===== config.mk =====
export PLATFORM = ihp-sg13g2
export DESIGN_NAME = pc_fetch_flat
export DESIGN_NICKNAME = d
export VERILOG_FILES = /design/src/rtl/rv_pkg.sv /design/src/rtl/pc_fetch_if.sv /design/src/rtl/fetch_skid.sv /design/src/rtl/pc_fetch.sv /design/src/flat_wrapper.sv
export SDC_FILE = /design/constraint.sdc
export NUM_CORES = 1
export LEC_CHECK = 0
export ABC_AREA = 1
export BUFFER_PORTS_ARGS = -buffer_cell sg13g2_buf_2
export CAP_MARGIN = 10
export CORE_MARGIN = 24
export CORE_UTILIZATION = 40
export CTS_CLUSTER_DIAMETER = 60
export DETAILED_ROUTE_END_ITERATION = 10
export GPL_TIMING_DRIVEN = 0
export RECOVER_POWER = 25
export SLEW_MARGIN = 30
export SYNTH_ARGS = -nofsm -noshare
export SYNTH_HDL_FRONTEND = slang
export SYNTH_SLANG_ARGS = --single-unit
export TNS_END_PERCENT = 100

===== constraint.sdc =====
create_clock -name clk_i -period 8.1 [get_ports clk_i]
set_input_delay 1.62 -clock clk_i [delete_from_list [all_inputs] [get_ports clk_i]]
set_output_delay 1.62 -clock clk_i [all_outputs]
set_load 0.005 [all_outputs]

===== src/rtl/rv_pkg.sv =====
// Shared fetch types and constants: reset defaults, FSM states, fetch packet.
package rv_pkg;

  localparam int unsigned XLEN = 32;

  localparam logic [XLEN-1:0] RESET_PC_DEF  = 32'h0000_0000;
  localparam logic [XLEN-1:0] NOP_INSTR_DEF = 32'h0000_0013;  // addi x0,x0,0

  typedef enum logic [1:0] {
    BOOT = 2'd0,
    RUN  = 2'd1,
    HOLD = 2'd2
  } fetch_state_e;

  typedef struct packed {
    logic [XLEN-1:0] pc;
    logic [XLEN-1:0] instr;
  } if_pkt_t;

  // Word-align a redirect target
  function automatic logic [XLEN-1:0] align_pc(input logic [XLEN-1:0] a);
    return {a[XLEN-1:2], 2'b00};
  endfunction

endpackage


===== src/rtl/pc_fetch_if.sv =====
// Fetch-to-decode valid/ready handshake carrying one {pc, instr} pair.
interface pc_fetch_if;
  import rv_pkg::*;

  logic            if_valid_o;
  logic            if_ready_i;
  logic [XLEN-1:0] if_pc_o;
  logic [XLEN-1:0] if_instr_o;

  modport master (output if_valid_o, output if_pc_o, output if_instr_o, input if_ready_i);
  modport slave  (input if_valid_o, input if_pc_o, input if_instr_o, output if_ready_i);
endinterface


===== src/rtl/fetch_skid.sv =====
// Single-entry skid buffer for returning fetch packets; push wins over pop.
module fetch_skid
  import rv_pkg::*;
(
  input  logic    clk_i,
  input  logic    rst_i,
  input  logic    i_push,
  input  logic    i_pop,
  input  logic    i_flush,
  input  if_pkt_t i_data,
  output if_pkt_t o_data,
  output logic    o_valid
);

  logic    r_valid;
  if_pkt_t r_data;

  // Entry storage: flush clears, push (re)loads, pop empties
  always_ff @(posedge clk_i or posedge rst_i) begin
    if (rst_i) begin
      r_valid <= 1'b0;
      r_data  <= '0;
    end else if (i_flush) begin
      r_valid <= 1'b0;
    end else if (i_push) begin
      r_valid <= 1'b1;
      r_data  <= i_data;
    end else if (i_pop) begin
      r_valid <= 1'b0;
    end
  end

  assign o_valid = r_valid;
  assign o_data  = r_data;

endmodule


===== src/rtl/pc_fetch.sv =====
// Instruction-fetch front end: owns the PC, issues imem requests, delivers
// {pc, instr} to decode and flushes in-flight work on redirects.
module pc_fetch
  import rv_pkg::*;
#(
  parameter logic [XLEN-1:0] RESET_PC  = RESET_PC_DEF,
  parameter logic [XLEN-1:0] NOP_INSTR = NOP_INSTR_DEF
) (
  input  logic            clk_i,
  input  logic            rst_i,
  input  logic [XLEN-1:0] pc_four_i,
  output logic [XLEN-1:0] pc_o,
  output logic            imem_req_o,
  input  logic [XLEN-1:0] imem_rdata_i,
  input  logic            br_taken_i,
  input  logic [XLEN-1:0] br_target_i,
  pc_fetch_if.master      dec,
  output logic            misalign_o
);

  fetch_state_e    r_state;
  fetch_state_e    w_state_nxt;
  logic [XLEN-1:0] r_pc;
  logic [XLEN-1:0] r_inflight_pc;
  logic            r_inflight;
  logic            r_valid;
  logic            r_misalign;
  if_pkt_t         r_out;

  logic            w_req;
  logic            w_fire;
  logic            w_out_free;
  logic            w_skid_valid;
  logic            w_skid_push;
  logic            w_skid_pop;
  if_pkt_t         w_skid_data;
  if_pkt_t         w_ret_pkt;

  assign w_fire     = r_valid & dec.if_ready_i;
  assign w_out_free = ~r_valid | w_fire;
  assign w_ret_pkt  = '{pc: r_inflight_pc, instr: imem_rdata_i};
  // Skid refills the output first; return data then takes the skid slot
  assign w_skid_pop  = ~br_taken_i & w_skid_valid & w_out_free;
  assign w_skid_push = ~br_taken_i & r_inflight & (w_skid_pop | ~w_out_free);

  fetch_skid u_skid (
    .clk_i   (clk_i),
    .rst_i   (rst_i),
    .i_push  (w_skid_push),
    .i_pop   (w_skid_pop),
    .i_flush (br_taken_i),
    .i_data  (w_ret_pkt),
    .o_data  (w_skid_data),
    .o_valid (w_skid_valid)
  );

  // FSM state register
  always_ff @(posedge clk_i or posedge rst_i) begin
    if (rst_i) r_state <= BOOT;
    else       r_state <= w_state_nxt;
  end

  // FSM next state: redirects always land in RUN
  always_comb begin
    w_state_nxt = r_state;
    unique case (r_state)
      BOOT:    w_state_nxt = RUN;
      RUN:     if (w_skid_push) w_state_nxt = HOLD;
      HOLD:    if (br_taken_i || (w_skid_pop && !w_skid_push)) w_state_nxt = RUN;
      default: w_state_nxt = BOOT;
    endcase
  end

  // FSM output: request only when the returning word is guaranteed a slot
  always_comb begin
    w_req = (r_state == RUN) && !br_taken_i && !w_skid_valid &&
            (!r_valid || dec.if_ready_i || !r_inflight);
  end

  // PC, in-flight tracking and misalignment pulse
  always_ff @(posedge clk_i or posedge rst_i) begin
    if (rst_i) begin
      r_pc          <= RESET_PC;
      r_inflight    <= 1'b0;
      r_inflight_pc <= '0;
      r_misalign    <= 1'b0;
    end else begin
      r_misalign <= br_taken_i && (br_target_i[1:0] != 2'b00);
      if (br_taken_i) begin
        r_pc       <= align_pc(br_target_i);
        r_inflight <= 1'b0;
      end else if (w_req) begin
        r_pc          <= pc_four_i;
        r_inflight    <= 1'b1;
        r_inflight_pc <= r_pc;
      end else begin
        r_inflight <= 1'b0;
      end
    end
  end

  // Decode-facing output register
  always_ff @(posedge clk_i or posedge rst_i) begin
    if (rst_i) begin
      r_valid <= 1'b0;
      r_out   <= '{pc: '0, instr: NOP_INSTR};
    end else if (br_taken_i) begin
      r_valid     <= 1'b0;
      r_out.instr <= NOP_INSTR;
    end else if (w_skid_pop) begin
      r_valid <= 1'b1;
      r_out   <= w_skid_data;
    end else if (r_inflight && w_out_free) begin
      r_valid <= 1'b1;
      r_out   <= w_ret_pkt;
    end else if (w_fire) begin
      r_valid <= 1'b0;
    end
  end

  assign pc_o           = r_pc;
  assign imem_req_o     = w_req;
  assign misalign_o     = r_misalign;
  assign dec.if_valid_o = r_valid;
  assign dec.if_pc_o    = r_out.pc;
  assign dec.if_instr_o = r_out.instr;

endmodule


===== src/flat_wrapper.sv =====
// flat-port wrapper written by rule: the top's interface ports become plain ports
module pc_fetch_flat import rv_pkg::*;
#(
  parameter logic [XLEN-1:0] RESET_PC  = RESET_PC_DEF,
  parameter logic [XLEN-1:0] NOP_INSTR = NOP_INSTR_DEF
)
  (clk_i, rst_i, pc_four_i, pc_o, imem_req_o, imem_rdata_i, br_taken_i, br_target_i, misalign_o, dec_if_valid_o, dec_if_pc_o, dec_if_instr_o, dec_if_ready_i);
  pc_fetch_if dec_i ();
  input  logic clk_i;
  input  logic rst_i;
  input  logic [XLEN-1:0] pc_four_i;
  output logic [XLEN-1:0] pc_o;
  output logic imem_req_o;
  input  logic [XLEN-1:0] imem_rdata_i;
  input  logic br_taken_i;
  input  logic [XLEN-1:0] br_target_i;
  output logic misalign_o;
  output wire logic [$bits(dec_i.if_valid_o)-1:0] dec_if_valid_o;
  output wire logic [$bits(dec_i.if_pc_o)-1:0] dec_if_pc_o;
  output wire logic [$bits(dec_i.if_instr_o)-1:0] dec_if_instr_o;
  input wire logic [$bits(dec_i.if_ready_i)-1:0] dec_if_ready_i;
  assign dec_if_valid_o = dec_i.if_valid_o;
  assign dec_if_pc_o = dec_i.if_pc_o;
  assign dec_if_instr_o = dec_i.if_instr_o;
  assign dec_i.if_ready_i = dec_if_ready_i;
  pc_fetch #(.RESET_PC(RESET_PC), .NOP_INSTR(NOP_INSTR)) u_core (.clk_i(clk_i), .rst_i(rst_i), .pc_four_i(pc_four_i), .pc_o(pc_o), .imem_req_o(imem_req_o), .imem_rdata_i(imem_rdata_i), .br_taken_i(br_taken_i), .br_target_i(br_target_i), .dec(dec_i), .misalign_o(misalign_o));
endmodule

# After elaboration in Yosys (flattened, before gate mapping)
# Cells that the tools add are included.
# Widths: inputs -> output; s select.
# totals
ramBits,0
elab_cells,67
latchBits,0
input_bits,100
reg_bits,198
memories,0
mem_bits_ro,0
out_inout_bits,99
# classes
shifts,0
add_sub_neg,0
eq_ne,4
n_lt_le_gt_ge,0
muxes,17
multipliers,0
bitwise_logic,10
div,0
reduce_logical,25
# ops
operator,n
$mux 64,2
$mux 32,3
$mux 1,9
$reduce_and 2->1,4
$logic_and 1x1->1,6
$pmux 2 s3,1
$reduce_bool 2->1,3
$reduce_bool 3->1,2
$and 1x1->1,5
$logic_not 1->1,5
$mux 2,2
$ne 2x1->1 const B,2
$reduce_bool 4->1,1
$logic_or 1x1->1,3
$not 1->1,3
$eq 2x1->1 const B,1
$eq 2x2->1 const B,1
$logic_not 2->1,1
$or 1x1->1,2

# Longest topological paths before layout
# Gate-level depths: netlist of run 1.
# logic_depth
word_depth,10
mapped_depth,11
ltp_nobuf,7

# Modules after synthesis
# From an unflattened synthesis of run 1, not the netlist that was laid out.
# hier_totals
cells_unflattened,1148
hier_area_um2,17614.2
# by_module_without_submodules
mod,area_each_um2,instances,cells_per_inst
pc_fetch,12553.8,1,864
fetch_skid,5060.4,1,284

# Worst setup path after synthesis of run 1
# OpenSTA, ideal clock, no wires.
# synth_path
path_type,input -> output
from,input br_taken_i
to,output imem_req_o
arrival_ps,2102
stages,8
n_path_buf,3
setup_slack_ps,4378
path_cell_list,buf_8 > inv_8 > nand2_2 > nor2_1 > nand2_1 > buf_4 > inv_4 > buf_4
# synth_via
elab_chain_cells,4
# synth_rtl
element,line,source
start: declaration,flat_wrapper.sv:15,input logic br_taken_i;
$logic_not 1->1,pc_fetch.sv:76,w_req = (r_state == RUN) && !br_taken_i && !w_skid_valid &&
$logic_and 1x1->1 (3 in a row),pc_fetch.sv:76,
end: declaration,flat_wrapper.sv:13,output logic imem_req_o;
# Every way passes these cells.

# Worst setup path after layout of run 1
# Ends and elaborated chain as after synthesis.

==> key figures, run 1 <==
Clock tree
  – Hold buffers post-CTS: 0
  – CTS tree: done
  – H-tree levels: 5
  – Clock transition at path regs: 0.03 ns
  – Post-CTS Setup Inserts: 0
  – CTS Sinks: ~200
  – Worst skew pair latency: about 0.37 ns
  – Inserted Clock Buffers: a little under 50
  – Post-CTS resize count: 0
  – Root Driver: buf_8
  – Clock buffer depth: 3

Critical path
  – Setup crit end kind: output pin
  – WS Path Type: in -> out
  – R2R depth: 10
  – Crit start category: input pin
  – Max Fanout on Critical Path: 8
  – Worst path arrival time: between 3 and 4 ns
  – RR Endpoint: u_core.r_inflight_pc[3]
  – Flop2flop setup slack: about 6.4 ns
  – CP required: roughly 6.5 ns
  – Reg2reg start: u_core.dec.if_valid_o

Worst hold path
  – Hold endpoint: u_core.dec.if_instr_o[25]
  – Worst hold-check path type: reg -> reg
  – Worst Hold Launch: u_core.dec.if_instr_o[25]
  – Hold Path Stages: 2

Yosys
  – Synth Area per Inst: 16.2 um^2
  – Top cell type by total area after synthesis: dfrbpq_1
  – Dominant cells by area after synthesis: dfrbpq_1, nand2_1, nand3_1, a21oi_1, o21ai_1
  – Synth Warn #: 1
  – Yosys cell types: 20
  – Sequential element share of the synthesized area: roughly three fifths
  – Post-synth top cells: nand2_1, dfrbpq_1, nand3_1
  – Post-synth top flop: dfrbpq_1
  – Syn_nets: 1128
  – Synth Instances: slightly above 1000
  – Mapped Area: about 17000 um^2
  – Yosys reg bits: 198
  – Share of the synthesized area in the top cell type: a little under 60%
  – Most common cell in the netlist: nand2_1

Timing
  – Rel. slew slack: approximately nine tenths
  – RSZ-0062 raised after global routing: false
  – Max-fanout violation count: 1
  – Clock Skew: between 0.006 and 0.007 ns
  – Hold violation total from the final report: 0
  – Setup TNS: 0 ns
  – Peak Freq: around 210 MHz
  – Worst Tran Pin Value: between 0.2 and 0.3 ns
  – Minimum clock period: approximately 4.7 ns
  – Final Max Slew Viols: 0
  – Final-report setup violation count: 0
  – Period utilization: approximately three fifths

GRT
  – Overflow after GRT: 0
  – Initial antenna violation count: 0
  – Vias in the first global route: 8365
  – GRT Total Usage: under 10%
  – Largest net degree at the start of global routing: 17
  – First-pass GRT wire length: 61.5 mm

Placed design
  – Placed Cells: ~1300
  – # port buffers: 197
  – GP Congestion: 0.528
  – Post-DP HPWL: ~32 mm

Power and ir drop
  – Peak supply drop: around 0.0034 V
  – Pwr per Cell Area: between 150 and 200 nW/um^2
  – Leakage: between 1 and 1.5 uW

Routing
  – Per-cell routed wire length: around 29 um
  – Post-route ant nets: 0
  – DRC violations left: 0
  – Final wirelength: between 40 and 50 mm
  – DR iter-0 viols: roughly 380
  – Vias: about 7900
  – First-pass iteration count of the detailed router: 5
  – Post-DR vias/cell: around 5.7

Die
  – Tap cells: 0
  – Die width: between 200 and 300 um
  – Die Y: between 200 and 300 um
  – Core Footprint: between 40000 and 50000 um^2
  – Die area: roughly 64000 um^2
  – Starting Density: ~41%
  – # rows: 53
  – IO Pins: about 200

Finish
  – FILL cells: between 2000 and 2500
  – Post-Layout Cell Count: between 1000 and 1500
  – Area Overhead vs Synth: 24.0%
  – # diodes: 0
  – Share of cells above drive strength 1: 23.8%
  – Nets: 1476

Status
  – Failing checks: fanout limit
  – Status: finished, violations left

Job
  – Maxcap violations: 0
[power by group]
group	switching (uW)	total (uW)	internal, uW
sequential	131	1990	1860
clock	303	893	589
combinational	402	727	325
total	836	3610	2770
[cell usage in the layout (no fill, tap or decap)]
cell type	Yosys	layout
nand2_1	239	240
buf_2	26	220
dfrbpq_1	198	198
nand3_1	160	160
buf_1	16	121
inv_1	106	113
a21oi_1	76	76
o21ai_1	71	71
nor2_1	54	55
buf_8	10	42
buf_16	1	17
nor2_2	17	16
buf_4	17	16
nand2_2	16	15
nor2b_1	15	15
inv_4	1	1
nand2b_2	1	1
inv_8	2	1
nand3b_1	1	1
nand2b_1	1	1
[through the flow]
stage               instance area [um^2]  worst slack, ns  total power [uW]  utilization [%]  hold slack (ns)
finish                             20600             3.37              3610             50.5            0.286
global route                       20600             3.19              3790             50.5            0.297
CTS                                20700             3.79              3640             50.6            0.287
floorplan                          16600             2.91              2400                -            0.265
global placement                   18400             1.45              2710             45.1            0.275
detailed placement                 19200             3.79              2740             46.9            0.278
[registers in the layout, summed over array words and instances, names as in the netlist, 2 cells and up]
name,flops
u_core.r_inflight_pc,32
u_core.dec.if_pc_o,32
u_core.u_skid.o_data,64
u_core.dec.if_instr_o,32
u_core.r_state,2
u_core.pc_o,32
[logic make-up after synthesis]
group                  count (synthesis)  share of synthesized area, %
AOI/OAI and AO/OA                    147                          8.01
buffers and inverters                179                          9.04
DFF                                  198                          58.3
and+or+nand+nor                      504                          24.7
[critical path: stages]
cell,delay (ns)
buf_1,0.19
inv_1,0.19
nand2_1,0.14
nor2_1,0.08
nand2_1,0.07
buf_1,0.19
inv_4,0.07
buf_4,0.09
buf_1,0.16
buf_1,0.20
buf_2,0.12
[layout make-up]
class / count / area, um^2 / share of cell area (%)
Clock buffer: 49 / 1500 / 7.28
Timing Repair Buffer: 297 / 2510 / 12.2
Multi-Input combinational cell: 651 / 5440 / 26.3
Clock inverter: 6 / 32.7 / 0.158
Inverter: 109 / 611 / 2.96
Buffer: 70 / 851 / 4.12
Sequential cell: 198 / 9700 / 47.0
[worst max-delay path by stage]
stage          cells past startpoint  slack, ns                        to       start
2_1_floorplan                      1       2.91  u_core.dec.if_instr_o[0]       rst_i
3_3_place_gp                       2       1.45    u_core.dec.if_pc_o[22]       rst_i
3_5_place_dp                      11       3.79                imem_req_o  br_taken_i
4_1_cts                           11       3.79                imem_req_o  br_taken_i
5_1_grt                           11       3.19                imem_req_o  br_taken_i
6_report                          11       3.37                imem_req_o  br_taken_i
[layer usage]
metal | up-vias | routed length (um) | share of wire [%] | track usage (%)
Metal3 | 150 | 18300 | 45 | 13.6
Metal1 | 4162 | - | - | -
Metal5 | - | 0 | 0 | 0
Metal4 | 0 | 1160 | 2.9 | 0.262
Metal2 | 3598 | 21200 | 52 | 20.6
(Power assumes the default switching activity.)
==> run 2, diff against run 1 <==
- clock period: 8.1 -> 4.3 ns (I/O delays scaled with it)
==> run 2 against run 1 <==
  * The flow still finishes with violations (fanout limit)
  * Sequential power up 88%
  * Clock skew rose by 0.0031 ns
  * Global-route usage hardly changed
  * Count of clock-buffer cells in the layout unchanged
  * Design area shrank 0.30%
  * Register-to-register slack got worse by 4.0 ns
  * Sequential share of layout area increased by 0.14 points
  * Wire length increased by 1.5%
==> key figures, run 2 (synthesized netlist as in run 1, its figures left out) <==
GRT
  – Largest net degree at the start of global routing: 17 (unchanged)
  – Overflow after GRT: 0 (unchanged)
  – First-pass GRT wire length: 61.3 mm (-0.21%)
  – Initial antenna violation count: 0 (unchanged)
  – GRT Total Usage: 8.46% (+0.033 points)
  – Vias in the first global route: 8385 (+0.24%)

Routing
  – Final wirelength: 41.2 mm (+1.5%)
  – Metal2 wire length: 21.1 mm (-0.48%)
  – First-pass iteration count of the detailed router: 4 (-1)
  – Per-cell routed wire length: 29.9 um (+1.5%)
  – Post-DR vias/cell: 5.71 (-0.37%)
  – Metal3 WL: 18.9 mm (+3.3%)
  – Metal4 routed WL: 1.29 mm (+11%)
  – Vias: 7881 (-0.37%)
  – Post-route ant nets: 0 (unchanged)
  – DR iter-0 viols: 408 (+7.9%)
  – DRC violations left: 0 (unchanged)

Finish
  – # diodes: 0 (unchanged)
  – Most common cell after layout, fill and taps aside: nand2_1
  – FILL cells: 2340 (-1.5%)
  – Sequential cell area: 9700 um^2 (unchanged)
  – Share of cells above drive strength 1: 22.4% (-1.4 points)
  – Max FFs per register: 64 (unchanged)
  – Nets: 1476 (unchanged)
  – Area Overhead vs Synth: 23.7%
  – Most frequent cells in the layout: nand2_1, buf_2, dfrbpq_1
  – Multi-input gate area: 5430 um^2 (-0.13%)

Placed design
  – Pre-CTS setup slack: 1.48 ns (-2.31 ns)
  – # port buffers: 197 (unchanged)
  – Post-DP HPWL: 32.3 mm (about the same)
  – GP Congestion: 0.539 (+2.2%)

Die
  – IO Pins: 199 (unchanged)
  – Core Footprint: 40900 um^2 (unchanged)
  – Die Y: 252 um (unchanged)
  – Tap cells: 0 (unchanged)
  – # rows: 53 (unchanged)
  – Die area: 63500 um^2 (unchanged)
  – Die width: 252 um (unchanged)
  – Starting Density: 40.7% (unchanged)

Clock tree
  – Hold buffers post-CTS: 0 (unchanged)
  – Clock transition at path regs: 0.03 ns (about the same)
  – Clock buffer depth: 3 (unchanged)
  – CTS tree: done
  – Post-CTS Setup Inserts: 0 (unchanged)
  – Root Driver: buf_8
  – CTS Sinks: 198 (unchanged)
  – Post-CTS resize count: 0 (unchanged)
  – H-tree levels: 5 (unchanged)
  – Inserted Clock Buffers: 49 (unchanged)
  – Worst skew pair latency: 0.38 ns (about the same)

Critical path
  – Flop2flop setup slack: 2.40 ns (-3.99 ns)
  – CP required: 3.44 ns (-3.04 ns)
  – Max Fanout on Critical Path: 8 (unchanged)
  – Critical path origin: br_taken_i
  – Setup crit end kind: output pin
  – R2R depth: 11 (+1)
  – Worst path arrival time: 2.49 ns (-0.62 ns)
  – WS Path Type: in -> out
  – RR Endpoint: u_core.pc_o[2]
  – Reg2reg start: u_core.dec.if_valid_o
  – Crit start category: input pin

Timing
  – Final Max Slew Viols: 0 (unchanged)
  – Period utilization: 78.0%
  – RSZ-0062 raised after global routing: false
  – Rel. slew slack: 86.1% (-3.1 points)
  – Peak Freq: about 300 MHz
  – Setup WS post-layout: 0.948 ns (-2.42 ns)
  – Final-report setup violation count: 0 (unchanged)
  – Max-fanout violation count: 1 (unchanged)
  – Setup TNS: 0 ns (unchanged)
  – Hold violation total from the final report: 0 (unchanged)
  – Worst Tran Pin Value: 0.348 ns (+0.0765 ns)
  – Minimum clock period: between 3 and 4 ns
  – Clock Skew: 0.0101 ns (+0.00315 ns)

Power and ir drop
  – Leakage: 1.40 uW (+0.75%)
  – Total power: 6800 uW (+88%)
  – Peak supply drop: 0.0137 V (+300%)
  – Pwr per Cell Area: 330 nW/um^2 (+89%)

Worst hold path
  – Worst hold-check path type: reg -> reg
  – Hold Path Stages: 2 (unchanged)
  – Hold endpoint: u_core.u_skid.o_data[58]
  – Worst Hold Launch: u_core.u_skid.o_data[58]

Status
  – Status: finished, violations left
  – Failing checks: fanout limit

Job
  – Maxcap violations: 0 (unchanged)
run 2: cell types whose count changed in the layout (fill, tap and decap cells not counted):
| cell | before | now |
|---|---|---|
| buf_1 | 121 | 138 |
| buf_2 | 220 | 207 |
| buf_4 | 16 | 12 |
| buf_8 | 42 | 41 |
| dlygate4sd2_1 | 0 | 1 |
| inv_4 | 1 | 0 |
| inv_8 | 1 | 2 |
| nand2_1 | 240 | 241 |
| nand2_2 | 15 | 14 |
| nor2_1 | 55 | 56 |
| nor2_2 | 16 | 15 |
run 2: worst max path at each step:
stage,endpoint,depth (start not counted)
finish,imem_req_o,11
global route,imem_req_o,11
CTS,imem_req_o,11
detailed placement,imem_req_o,11
global placement,u_core.dec.if_pc_o[21],2
floorplan,u_core.dec.if_instr_o[0],1
run 2: worst max-delay path: stages:
cell           delay [ns]
buf_1                0.23
inv_8                0.07
nand2_2              0.07
nor2_1               0.06
nand2_1              0.06
buf_1                0.18
inv_1                0.18
dlygate4sd2_1        0.25
buf_1                0.19
buf_1                0.20
buf_2                0.12
run 2: power breakdown:
group | switching [uW] | internal [uW] | total (uW)
combinational | 766 | 599 | 1370
sequential | 250 | 3500 | 3750
clock | 576 | 1110 | 1690
run 2: layout make-up:
| type | count | share of cell area (%) |
|---|---|---|
| clock buffers | 49 | 7.31 |
| plain buffers | 70 | 3.92 |
| inverters | 109 | 3.01 |
| flip-flops and latches | 198 | 47.1 |
| repair buffers | 297 | 12.1 |
| clock inverters | 6 | 0.159 |
| multi-input cells | 651 | 26.4 |
run 2: routing by layer:
layer | part of all wire [%] | track usage, %
Metal2 | 51 | 20.1
Metal3 | 46 | 14.0
Metal4 | 3.1 | 0.350
Metal5 | 0 | 0
run 2: stage by stage:
stage | area [um^2] | hold WS (ns) | instances | util, %
floorplan | 16600 | 0.265 | 1028 | -
global placement | 18400 | 0.276 | 1225 | 45.1
detailed placement | 19200 | 0.279 | 1324 | 46.9
CTS | 20700 | 0.289 | 1379 | 50.6
global route | 20600 | 0.295 | 1380 | 50.4
finish | 20600 | 0.287 | 1380 | 50.4
==> run 3, diff against run 2 <==
- clock period: 4.3 -> 2.86 ns (I/O delays scaled with it)
==> run 3 against run 2 <==
  * The flow still finishes with violations (fanout limit)
  * Worst setup slack worse by 0.48 ns
  * Global-route usage unchanged
  * Wire length about the same
  * Combinational power up 50%
  * Count of clock-buffer cells in the layout unchanged
  * Total power up 50%
  * Design area about the same
  * Critical path type unchanged
==> key figures, run 3 (synthesized netlist as in run 1, its figures left out) <==
Finish
  – Most common cell after layout, fill and taps aside: nand2_1
  – Util after Layout: 50.4% (about the same)
  – Most frequent cells in the layout: nand2_1, buf_2, dfrbpq_1
  – Nets: 1476 (unchanged)
  – Area Overhead vs Synth: 23.7% (about the same)
  – Share of cells above drive strength 1: 22.6% (+0.22 points)
  – FILL cells: 2337 (-0.13%)
  – Max FFs per register: 64 (unchanged)
  – # diodes: 0 (unchanged)
  – Final instance area: 20600 um^2 (about the same)

Power and ir drop
  – Total power: 10200 uW (+50%)
  – Leakage: 1.40 uW (about the same)
  – Peak supply drop: 0.0207 V (+50%)
  – Internal power: 7820 uW (+50%)
  – Switch Pwr: 2400 uW (+51%)
  – Sw Share: 23.5% (+0.063 points)
  – Clock network fraction of total power: 24.8% (about the same)
  – Pwr per Cell Area: 496 nW/um^2 (+50%)
  – Comb power frac: 20.1% (about the same)
  – Seq pwr share: 55.1% (about the same)

Die
  – # rows: 53 (unchanged)
  – Die width: 252 um (unchanged)
  – IO Pins: 199 (unchanged)
  – Die area: 63500 um^2 (unchanged)
  – Tap cells: 0 (unchanged)
  – Core Footprint: 40900 um^2 (unchanged)
  – Starting Density: 40.7% (unchanged)
  – Die Y: 252 um (unchanged)

Worst hold path
  – Worst Hold Launch: u_core.u_skid.o_data[58]
  – Worst hold-check path type: reg -> reg

Placed design
  – # port buffers: 197 (unchanged)
  – Post-DP HPWL: 32.3 mm (unchanged)
  – DP Area: 19200 um^2 (unchanged)
  – GP Congestion: 0.539 (unchanged)
  – Pre-CTS setup slack: 0.620 ns (-0.864 ns)

Critical path
  – Worst path arrival time: 1.82 ns (-0.67 ns)
  – Most used cell, CP: buf_1
  – Setup crit end kind: output pin
  – CP required: 2.29 ns (-1.15 ns)
  – CP cell instances: buf_2 -> nor2_1 -> nand2_1 -> nand2_1 -> buf_1 -> inv_4 -> buf_4 -> buf_1 -> buf_1 -> buf_2
  – Critical path origin: dec_if_ready_i
  – CP max stage cell: buf_1
  – Max Fanout on Critical Path: 8 (unchanged)
  – Crit start category: input pin
  – WS Path Type: in -> out
  – Reg2reg start: u_core.dec.if_valid_o
  – Critical path's largest stage delay: 0.22 ns (-0.03 ns)

Timing
  – Setup WS post-layout: 0.470 ns (-0.478 ns)
  – Peak Freq: 418 MHz
  – Rel. slew slack: 89.0% (+2.9 points)
  – Max-fanout violation count: 1 (unchanged)
  – Final Max Slew Viols: 0 (unchanged)
  – Worst Tran Pin Value: 0.275 ns (-0.0725 ns)
  – Setup TNS: 0 ns (unchanged)
  – Minimum clock period: about 2.4 ns
  – Clock Skew: 0.00969 ns (-0.000403 ns)
  – Final-report setup violation count: 0 (unchanged)
  – Period utilization: a little over four fifths
  – Hold violation total from the final report: 0 (unchanged)
  – RSZ-0062 raised after global routing: false

Clock tree
  – Clock buffer depth: 3 (unchanged)
  – Root Driver: buf_8
  – H-tree levels: 5 (unchanged)
  – Worst skew pair latency: 0.38 ns (about the same)
  – Inserted Clock Buffers: 49 (unchanged)
  – Post-CTS resize count: 0 (unchanged)
  – CTS Sinks: 198 (unchanged)
  – Hold buffers post-CTS: 0 (unchanged)
  – Clock transition at path regs: 0.03 ns (about the same)
  – Post-CTS Setup Inserts: 0 (unchanged)
  – CTS tree: done

Routing
  – First-pass iteration count of the detailed router: 4 (unchanged)
  – Metal2 wire length: 21.0 mm (-0.15%)
  – DR iter-0 viols: 409 (+0.25%)
  – Post-DR vias/cell: 5.72 (+0.23%)
  – Post-route ant nets: 0 (unchanged)
  – DRC violations left: 0 (unchanged)
  – Vias: 7899 (+0.23%)
  – Per-cell routed wire length: 29.9 um (about the same)
  – Metal3 WL: 18.9 mm (about the same)
  – Metal4 routed WL: 1.29 mm (+0.16%)
  – Final wirelength: 41.2 mm (about the same)

GRT
  – GRT Total Usage: 8.46% (unchanged)
  – Initial antenna violation count: 0 (unchanged)
  – Vias in the first global route: 8385 (unchanged)
  – First-pass GRT wire length: 61.3 mm (unchanged)
  – Largest net degree at the start of global routing: 17 (unchanged)
  – Overflow after GRT: 0 (unchanged)

Status
  – Status: finished, violations left
  – Failing checks: fanout limit

Job
  – Maxcap violations: 0 (unchanged)
[run 3: cell count changes in the layout (fill, tap and decap cells not counted), sizes merged]
cell	delta
dlygate4sd2	-1
buf	+1
[run 3: through the flow]
stage	instances	hold slack (ns)
3_3_place_gp	1225	0.276
4_1_cts	1379	0.289
6_report	1380	0.287
3_5_place_dp	1324	0.279
5_1_grt	1380	0.295
2_1_floorplan	1028	0.265
[run 3: cell type report]
class                      count  area, um^2  area share, %
inverter                     109         624           3.03
sequential                   198        9700           47.1
clock buffer                  49        1500           7.30
buffer                        70         815           3.95
clock inverter                 6        32.7          0.159
multi-input combinational    651        5430           26.4
timing repair buffer         297        2490           12.1
[run 3: power by group through the flow]
stage	Clock [uW]	Combinational [uW]	Sequential, uW
floorplan	0	1150	5610
global placement	0	1980	5660
detailed placement	0	2110	5660
CTS	2560	2130	5630
global route	2680	2320	5710
finish	2540	2050	5630
[run 3: per-layer routing]
| layer | up-vias | GRT usage, % | part of all wire, % |
|---|---|---|---|
| Metal1 | 4153 | - | - |
| Metal2 | 3595 | 20.1 | 51 |
| Metal3 | 145 | 14.0 | 46 |
| Metal4 | 6 | 0.350 | 3.1 |
| Metal5 | - | 0 | 0.039 |
[run 3: critical path, delay by kind of cell]
| kind | cells | cell delay, ns |
|---|---|---|
| AND/OR/NAND/NOR | 3 | 0.35 |
| buffers and inverters | 7 | 0.89 |
[run 3: path summary, 6_finish.rpt]
| check | slack (ns) | end | cells after the start |
|---|---|---|---|
| setup / recovery | 0.47 | imem_req_o | 10 |
| hold / removal | 0.29 | u_core.u_skid.o_data[58] | 2 |
| setup reg to reg | 0.99 | u_core.r_inflight_pc[19] | 11 |
| hold reg to reg | 0.29 | u_core.u_skid.o_data[58] | 2 |
| max in group asynchronous | 1.38 | u_core.pc_o[5] | 7 |
| min in group asynchronous | 0.77 | u_core.u_skid.o_data[2] | 4 |
